### src/rtl/mmu_tile_sequencer.sv
// Per-tile sequencer for the weight-stationary systolic MMU.
// Loads weights, activates them, streams activations and paces result writes.
module mmu_tile_sequencer #(
    parameter int MATRIX_WIDTH   = 14,
    parameter int ADDR_WIDTH     = 16,
    parameter int ROW_WIDTH      = 16,
    parameter int RESULT_LATENCY = 30
) (
    input  logic                  clk,
    input  logic                  rst_n,
    input  logic                  cmd_valid,
    output logic                  cmd_ready,
    input  logic [ADDR_WIDTH-1:0] cmd_weight_addr,
    input  logic [ADDR_WIDTH-1:0] cmd_act_addr,
    input  logic [ADDR_WIDTH-1:0] cmd_res_addr,
    input  logic [ROW_WIDTH-1:0]  cmd_rows,
    input  logic                  cmd_weight_signed,
    input  logic                  cmd_act_signed,
    output logic                  wbuf_rd_en,
    output logic [ADDR_WIDTH-1:0] wbuf_rd_addr,
    output logic                  abuf_rd_en,
    output logic [ADDR_WIDTH-1:0] abuf_rd_addr,
    output logic                  mmu_enable,
    output logic                  mmu_load_weight,
    output logic [7:0]            mmu_weight_address,
    output logic                  mmu_weight_signed,
    output logic                  mmu_activate_weight,
    output logic                  mmu_systolic_signed,
    output logic                  res_wr_en,
    output logic [ADDR_WIDTH-1:0] res_wr_addr,
    output logic                  busy,
    output logic                  done
);

    typedef enum logic [2:0] {
        IDLE,
        LOAD,
        LOAD_TAIL,
        ACTIVATE,
        COMPUTE,
        DRAIN
    } state_e;

    state_e                    state_q;
    logic [7:0]                k_q;
    logic [7:0]                ld_idx_q;
    logic [ROW_WIDTH-1:0]      r_q;
    logic [ROW_WIDTH-1:0]      rows_q;
    logic [ADDR_WIDTH-1:0]     wbase_q;
    logic [ADDR_WIDTH-1:0]     abase_q;
    logic [ADDR_WIDTH-1:0]     waddr_q;
    logic [ADDR_WIDTH-1:0]     waddr_d;
    logic                      wsig_q;
    logic                      asig_q;
    logic                      ld_q;
    logic                      sys_q;
    logic                      done_q;
    logic [RESULT_LATENCY-1:0] pipe_q;
    logic [RESULT_LATENCY-1:0] pipe_d;
    logic                      accept;

    assign cmd_ready  = (state_q == IDLE);
    assign accept     = cmd_valid & cmd_ready;
    assign wbuf_rd_en = (state_q == LOAD);
    assign abuf_rd_en = (state_q == COMPUTE);

    assign wbuf_rd_addr = wbuf_rd_en
                        ? wbase_q + ADDR_WIDTH'(k_q) : '0;
    assign abuf_rd_addr = abuf_rd_en
                        ? abase_q + ADDR_WIDTH'(r_q) : '0;

    assign mmu_enable          = (state_q != IDLE);
    assign mmu_load_weight     = ld_q;
    assign mmu_weight_address  = ld_idx_q;
    assign mmu_weight_signed   = wsig_q &
                                 ((state_q == LOAD) |
                                  (state_q == LOAD_TAIL));
    assign mmu_activate_weight = (state_q == ACTIVATE);
    assign mmu_systolic_signed = sys_q;

    assign res_wr_en   = pipe_q[RESULT_LATENCY-1];
    assign res_wr_addr = res_wr_en ? waddr_q : '0;
    assign busy        = mmu_enable | done_q;
    assign done        = done_q;

    // Bit i set means an activation read happened i+1 cycles ago.
    always_comb begin
        pipe_d  = {pipe_q[RESULT_LATENCY-2:0], abuf_rd_en};
        waddr_d = waddr_q;
        if (accept) begin
            waddr_d = cmd_res_addr;
        end else if (res_wr_en) begin
            waddr_d = waddr_q + ADDR_WIDTH'(1);
        end
    end

    always_ff @(posedge clk or negedge rst_n) begin
        if (!rst_n) begin
            state_q  <= IDLE;
            k_q      <= '0;
            ld_idx_q <= '0;
            r_q      <= '0;
            rows_q   <= '0;
            wbase_q  <= '0;
            abase_q  <= '0;
            waddr_q  <= '0;
            wsig_q   <= 1'b0;
            asig_q   <= 1'b0;
            ld_q     <= 1'b0;
            sys_q    <= 1'b0;
            done_q   <= 1'b0;
            pipe_q   <= '0;
        end else begin
            done_q   <= 1'b0;
            ld_q     <= wbuf_rd_en;
            ld_idx_q <= wbuf_rd_en ? k_q : '0;
            sys_q    <= abuf_rd_en & asig_q;
            pipe_q   <= pipe_d;
            waddr_q  <= waddr_d;
            unique case (state_q)
                IDLE: begin
                    if (cmd_valid) begin
                        wbase_q <= cmd_weight_addr;
                        abase_q <= cmd_act_addr;
                        rows_q  <= cmd_rows;
                        wsig_q  <= cmd_weight_signed;
                        asig_q  <= cmd_act_signed;
                        k_q     <= '0;
                        r_q     <= '0;
                        state_q <= LOAD;
                    end
                end
                LOAD: begin
                    k_q <= k_q + 8'd1;
                    if (k_q == 8'(MATRIX_WIDTH - 1)) begin
                        state_q <= LOAD_TAIL;
                    end
                end
                LOAD_TAIL: state_q <= ACTIVATE;
                ACTIVATE: begin
                    // Empty tile has nothing to drain: finish now.
                    if (rows_q == '0) begin
                        state_q <= IDLE;
                        done_q  <= 1'b1;
                    end else begin
                        state_q <= COMPUTE;
                    end
                end
                COMPUTE: begin
                    r_q <= r_q + ROW_WIDTH'(1);
                    if (r_q == rows_q - ROW_WIDTH'(1)) begin
                        state_q <= DRAIN;
                    end
                end
                DRAIN: begin
                    if (pipe_q[RESULT_LATENCY-2:0] == '0) begin
                        state_q <= IDLE;
                        done_q  <= 1'b1;
                    end
                end
                default: state_q <= IDLE;
            endcase
        end
    end

endmodule
### config.mk
export PLATFORM = asap7
export DESIGN_NAME = mmu_tile_sequencer
export DESIGN_NICKNAME = d
export VERILOG_FILES = /design/src/rtl/mmu_tile_sequencer.sv
export SDC_FILE = /design/constraint.sdc
export NUM_CORES = 1
export LEC_CHECK = 0
export BUFFER_PORTS_ARGS = -buffer_cell BUFx2_ASAP7_75t_R
export CELL_PAD_IN_SITES_DETAIL_PLACEMENT = 0
export CELL_PAD_IN_SITES_GLOBAL_PLACEMENT = 1
export CORE_AREA = 1.5 1.5 21.3 21.5
export CORNER = TC
export CTS_CLUSTER_SIZE = 12
export DETAILED_ROUTE_END_ITERATION = 6
export DIE_AREA = 0 0 22.8 23
export PLACE_DENSITY_LB_ADDON = 0.1
export SYNTH_ARGS = -nofsm -noshare
export SYNTH_HDL_FRONTEND = slang
export SYNTH_SLANG_ARGS = --single-unit
### constraint.sdc
# times in ps, capacitances in fF
create_clock -name clk -period 690 [get_ports clk]
set_clock_uncertainty 20 [all_clocks]
set_input_delay 34.5 -clock clk [delete_from_list [all_inputs] [get_ports clk]]
set_output_delay 34.5 -clock clk [all_outputs]
set_load 2 [all_outputs]
==> summary.md, run 1 <==
| Metric | Value |
|---|---|
| Port Buffers | 135 |
| 1st-pass router iterations | 4 |
| Inst Count DP | 1188 |
| Htree depth | 4 |
| Final setup vio count | 0 |
| Number of global-route vias before repair | 8682 |
| # clock sinks | 134 |
| Cell Area, Placed | 133 um2 |
| Core ar. | 390 um2 |
| Final Slew Violations | 0 |
| Die area | 524 um2 |
| Slowest CP cell | INVx1 |
| Total number of vias | 9083 |
| Worst-margin pin slew | 247 ps |
| CP most frequent cell | INVx1 |
| Seq/Total Area, Yosys | 43.7% |
| Arrival time of the worst setup path | 508 ps |
| Cell area after layout | 158 um2 |
| Diode count | 0 |
| Number of fill cells in the layout | 2156 |
| Total grt overflow | 0 |
| CP max stage delay | 102 ps |
| Hpwl dp | 2.09 mm |
| PwrDens | 7950 mW/mm2 |
| Critical Path Sink Type | primary output |
| Clk Tree Root Cell | BUFx4 |
| Simple-gate area share of the yosys netlist | 23.4% |
| DRT antenna net count | 0 |
| Vias/cell | 6.17 |
| Die Width | 22.8 um |
| Mapped Cells | 820 |
| Starting Density | 29.8% |
| Maximum vdd ir drop | 0.00190 V |
| Period utilization | 81.5% |
| Max-Slew Margin vs Limit | 22.7% |
| Adder-cell share of the synthesized area | 2.67% |
| Status | finished clean |
| Dpl ws | 215 ps |
| Post-CTS Setup Bufs | 0 |
| Average wire per standard cell | 1.99 um |
| M3 WL | 1.39 mm |
| Seq pwr share | 33.5% |
| Top Ports | 136 |
| Ys Warns | 1 |
| DRC | 0 |
| Hold WC Path Type | in2reg |
| Static Leak | 115 nW |
| Post-synthesis compound-gate area fraction | 14.7% |
| Largest net degree at the start of global routing | 96 |
| Largest fanout on the critical path | 27 |
| Logic pwr share | 47.9% |
| First-pass GRT wire length | 4.60 mm |
| Chip height | 23 um |
| Crit path time final | 562 ps |
| Startpoint Class | flip-flop |
| Share of layout cells above drive strength 1 | 46.2% |
| Maxcap violations | 0 |
| Post-synthesis xor/xnor area fraction | 9.38% |
| RSZ-0062 raised after global routing | false |
| Register area | 50.8 um2 |
| Total Power | 1.25 mW |
| Hold_ws | 5.91 ps |
| Final core occ | 40.5% |
| Fmax | 1780 MHz |
| CTS tree | built |
| Req. time, crit path | 636 ps |
| Critical path type | reg2out |
| Synth Register Bits | 134 |
| Multi-input gate area | 58.3 um2 |
| Pint | 0.766 mW |
| Post-Syn Area | 116 um2 |
| Routed WL | 2.93 mm |
| Initial DRC count | 178 |
| Count of unique library cells instantiated by Yosys | 34 |
| Switch Pwr | 0.487 mW |
| Largest family of logic cells by synthesized area | simple AND/OR/NAND/NOR gates |
| Routed length on M2 | 1.28 mm |
| Top delay family on crit path | buffers and inverters |
| CP Cell Sequence | INVx1 > OR3x1 > INVx1 > OA211x2 > BUFx2 |
| Switching portion of total power | 38.9% |
| Setup tns final | 0 ps |
| Buf+Inv Stages, Crit Path | 3 |
| Bufs on Longest Clock Path | 2 |
| # rows | 73 |
| Routability cong. | 0.535 |
| Overall Global Routing Usage | 6.77% |
| Final cell count without fillers | 1473 |
| Clk network pwr share | 18.6% |
| Final setup margin | 128 ps |
| Layout area overhead | 35.6% |
| M4 Routed Length | 173 um |
| Worst skew pair latency | 87 ps |
| FF-to-FF setup slack | 209 ps |
| Nets@finish | 1386 |
| Syn avg cell area | 0.142 um2 |
| Clk slew on worst S/H paths | 17 ps |
| CTS Buf Count | 17 |
| Endpoints failing hold | 0 |
[worst paths after layout]
check,from,endpoint,cells past startpoint
setup / recovery,state_q[2],wbuf_rd_addr[13],5
hold / removal,cmd_valid,rows_q[0],4
setup reg to reg,state_q[2],abase_q[0],6
hold reg to reg,pipe_q[4],pipe_q[5],1
max in group asynchronous,rst_n,waddr_q[11],6
min in group asynchronous,rst_n,wbase_q[8],6
[layout make-up]
class / count / area share (%)
multi-input cells: 555 / 37.0
flip-flops and latches: 134 / 32.2
repair buffers: 392 / 18.3
tie cells: 134 / 3.72
well taps: 146 / 2.70
clock buffers: 19 / 2.36
inverters: 80 / 2.22
clock inverters: 13 / 1.53
[cells in the final DEF, fill, tap and decap left out, types with 17 or more instances in the layout]
cell and n:
OAI21x1 18, OA21x2 20, AO21x1 90, NAND2x1 30, INVx1 80, DFFASRHQNx1 134
AND3x1 61, XNOR2x2 37, OR3x1 33, MAJx2 19, NOR2x1 77, BUFx2 387
OR2x2 17, TIEHIx1 134, AND2x2 47, XOR2x2 31
[synthesized netlist by cell type]
cell type / number / share of area (%)
AND2x2: 47 / 3.5
AND3x1: 61 / 4.6
AND4x1: 11 / 0.97
AND5x1: 9 / 0.90
AO211x2: 2 / 0.40
AO21x1: 90 / 6.8
AO21x2: 1 / 0.088
AO221x1: 1 / 0.13
AO22x1: 2 / 0.23
AO31x2: 2 / 0.40
AO32x1: 1 / 0.10
AOI211x1: 3 / 0.45
AOI21x1: 7 / 0.70
AOI221x1: 2 / 0.35
BUFx2: 50 / 3.1
DFFASRHQNx1: 134 / 44
FAx1: 3 / 0.53
INVx1: 80 / 3.0
MAJx2: 19 / 2.1
NAND2x1: 30 / 2.3
NOR2x1: 77 / 5.8
OA211x2: 10 / 1.0
OA21x2: 20 / 1.8
OA222x2: 1 / 0.15
OA22x2: 2 / 0.25
OAI21x1: 18 / 1.8
OAI22x1: 1 / 0.13
OR2x2: 17 / 1.3
OR3x1: 33 / 2.5
OR4x1: 11 / 0.97
OR5x1: 6 / 0.60
TIEHIx1: 1 / 0.038
XNOR2x2: 37 / 5.1
XOR2x2: 31 / 4.3
[worst reg2reg max path: stages (launching register included)]
cell	delay [ps]
DFFASRHQNx1	99
AND3x1	110
AND2x2	80
BUFx6f	54
NOR2x1	66
AO21x1	27
BUFx2	19
[flip-flops by register name, summed over array words and instances (netlist names)]
signal               flops
pipe_q                  30
abase_q                 16
r_q                     16
rows_q                  16
waddr_q                 16
wbase_q                 16
k_q                      8
mmu_weight_address       8
state_q                  3
asig_q                   1
done                     1
mmu_load_weight          1
mmu_systolic_signed      1
wsig_q                   1
[cell families (layout without fill, tap and decap cells)]
| logic type | count (synthesis) | after routing |
|---|---|---|
| DFF | 134 | 134 |
| adders and majority gates | 22 | 22 |
| other | 1 | 134 |
| and+or+nand+nor | 302 | 302 |
| xor gates and xnor gates | 68 | 68 |
| AOI/OAI and AO/OA | 163 | 163 |
| buffers and inverters | 130 | 504 |
[metal layers]
metal	global-route usage [%]	part of all wire [%]
M2	15.9	44
M6	0	0
M4	2.18	5.9
M3	13.4	48
M5	1.62	2.8
M7	0	0
[power groups by stage]
stage | sequential, mW | combinational (mW) | clock, mW
floorplan | 0.383 | 0.479 | 0
finish | 0.419 | 0.601 | 0.233
detailed placement | 0.424 | 0.528 | 0
CTS | 0.420 | 0.605 | 0.238
global route | 0.428 | 0.635 | 0.245
global placement | 0.426 | 0.527 | 0
[what timing repair did]
item,CTS,global route
hold buffers,245,8
hold endpoints to repair,105,10
gates resized for setup,0,0
Note: power is estimated with default switching activity, not from simulation.
==> inputs of run 2 (changes only) <==
==> constraint.sdc (replaced) <==
# times in ps, capacitances in fF
create_clock -name clk -period 505 [get_ports clk]
set_clock_uncertainty 20 [all_clocks]
set_input_delay 25.25 -clock clk [delete_from_list [all_inputs] [get_ports clk]]
set_output_delay 25.25 -clock clk [all_outputs]
set_load 2 [all_outputs]
==> run 2 against run 1 <==
  * Non-clock buffer count rose by 76
  * Critical path depth up 5
  * Clock power rose by 33%
  * Via count is 4.3% higher
  * Combinational power grew 49%
  * Count of clock-buffer cells in the layout grew 1
  * Register-to-register slack worse by 140 ps
  * Core utilization is 1.4 points higher
  * Global-route usage rose by 0.16 points
  * Sequential cell count stayed put
  * Worst setup slack got worse by 110 ps
  * Critical path type unchanged
  * Largest power group unchanged
==> summary.md, run 2 (synthesized netlist as in run 1, its figures left out) <==
| Metric | Value |
|---|---|
| Hold WC Path Type | in2reg |
| Vias/cell | 6.11 |
| Total number of vias | 9472 |
| Chip height | 23 um |
| Req. time, crit path | 460 ps |
| Worst-margin pin slew | 187 ps |
| Nets@finish | 1462 |
| Critical path type | reg2out |
| CTS Buf Count | 17 |
| Status | finished clean |
| Static Leak | 123 nW |
| DRC | 0 |
| Routed WL | 2.99 mm |
| Worst skew pair latency | 93 ps |
| Largest fanout on the critical path | 2 |
| Total Power | 1.76 mW |
| Routability cong. | 0.548 |
| Period utilization | 96.4% |
| Max-Slew Margin vs Limit | 41.4% |
| First-pass GRT wire length | 4.72 mm |
| Top Ports | 136 |
| Starting Density | 29.8% |
| Slowest CP cell | DFFASRHQNx1 |
| # clock sinks | 134 |
| Die Width | 22.8 um |
| # rows | 73 |
| Maximum vdd ir drop | 0.00263 V |
| Core ar. | 390 um2 |
| Overall Global Routing Usage | 6.93% |
| Number of fill cells in the layout | 2177 |
| Htree depth | 4 |
| Share of layout cells above drive strength 1 | 49.3% |
| PwrDens | 10800 mW/mm2 |
| Endpoints failing hold | 0 |
| Cell Area, Placed | 134 um2 |
| Cell area after layout | 163 um2 |
| Final Slew Violations | 0 |
| Commonest non-fill, non-tap cells in the layout | BUFx2, DFFASRHQNx1, TIEHIx1 |
| Arrival time of the worst setup path | 441 ps |
| Die area | 524 um2 |
| CTS tree | built |
| Commonest non-fill, non-tap cell in the layout | BUFx2 |
| Max reg flops | 30 |
| Bufs on Longest Clock Path | 2 |
| Most flop-heavy register | pipe_q |
| Critical Path Sink Type | primary output |
| Initial DRC count | 116 |
| DRT antenna net count | 0 |
| Diode count | 0 |
| Crit path time final | 487 ps |
| Largest net degree at the start of global routing | 76 |
| Number of global-route vias before repair | 8737 |
| Final setup vio count | 0 |
| CP max stage delay | 62 ps |
| Average wire per standard cell | 1.93 um |
| Port Buffers | 135 |
| 1st-pass router iterations | 3 |
| Hpwl dp | 2.12 mm |
| Maxcap violations | 0 |
| RSZ-0062 raised after global routing | true |
| Fmax | 2060 MHz |
| Startpoint Class | flip-flop |
| CP Cell Sequence | OR2x2 > FAx1 > FAx1 > MAJx2 > MAJx2 > MAJx2 > MAJx2 > XNOR2x2 > AND2x4 > BUFx6f |
| Clk Tree Root Cell | BUFx4 |
| Clk slew on worst S/H paths | 16 ps |
| Total grt overflow | 0 |
| CP most frequent cell | MAJx2 |
| Layout area overhead | 40.1% |
run 2: cell types whose count changed in the layout (fill, tap and decap cells not counted), sizes merged:
cell     delta
BUF        +77
CKINVDC     -4
INV         +3
run 2: cell type report:
type	instances	area, um2	share of cell area (%)
Tie cell	134	5.86	3.60
Multi-Input combinational cell	555	58.4	35.8
Tap cell	146	4.26	2.61
Sequential cell	134	50.8	31.2
Clock buffer	20	3.79	2.33
Clock inverter	12	1.37	0.841
Inverter	80	3.53	2.17
Timing Repair Buffer	468	35.0	21.5
run 2: final timing paths:
path | from | endpoint | slack [ps] | cells after the start
hold / removal | cmd_res_addr[6] | waddr_q[6] | 6 | 6
min in group asynchronous | rst_n | asig_q | 17 | 7
max in group asynchronous | rst_n | pipe_q[29] | 368 | 7
hold reg to reg | pipe_q[12] | pipe_q[13] | 24 | 1
setup / recovery | k_q[0] | wbuf_rd_addr[7] | 18 | 10
setup reg to reg | waddr_q[0] | waddr_q[13] | 66 | 8
run 2: timing repair:
item	4_1_cts	5_1_grt
hold buffers	248	57
cloned	0	0
setup buffers	5	9
endpoints found under the setup margin	6	8
pin swaps	1	2
endpoints found under the hold margin	129	37
run 2: critical path: cells and delay by family (launching register included):
| kind | cells | cell delay (ps) |
|---|---|---|
| adders and majority gates | 6 | 201 |
| DFF | 1 | 62 |
| and+or+nand+nor | 2 | 49 |
| xor gates and xnor gates | 1 | 30 |
| buffers and inverters | 1 | 16 |
run 2: power breakdown:
group          leakage [nW]  internal (mW)  total (mW)  switching, mW
sequential             21.3          0.418       0.562          0.144
combinational          94.5          0.505       0.893          0.388
clock                  7.00          0.167       0.311          0.144
total                   123           1.09        1.76          0.676
run 2: through the flow:
stage	util (%)	hold WS (ps)	TNS (ps)	cells	setup slack (ps)
2_1_floorplan	-	-15.9	0	953	101
3_5_place_dp	34.4	28.6	0	1198	77.4
3_3_place_gp	34.4	28.7	0	1198	80.2
4_1_cts	40.5	-15.9	0	1483	3.22
6_report	41.8	5.59	0	1549	18.4
5_1_grt	41.8	0.237	-3.79	1549	-3.79
run 2: per-layer routing:
layer  up-vias  share of wire, %  routed length [um]  GRT usage (%)
M6           0                 0                   0              0
M2        5324                46                1380           17.2
M1        3738                 -                   -              -
M4          86               4.9                 146           2.11
M5           0               2.8                  83           1.67
M7           -                 0                   0              0
M3         324                46                1380           13.0
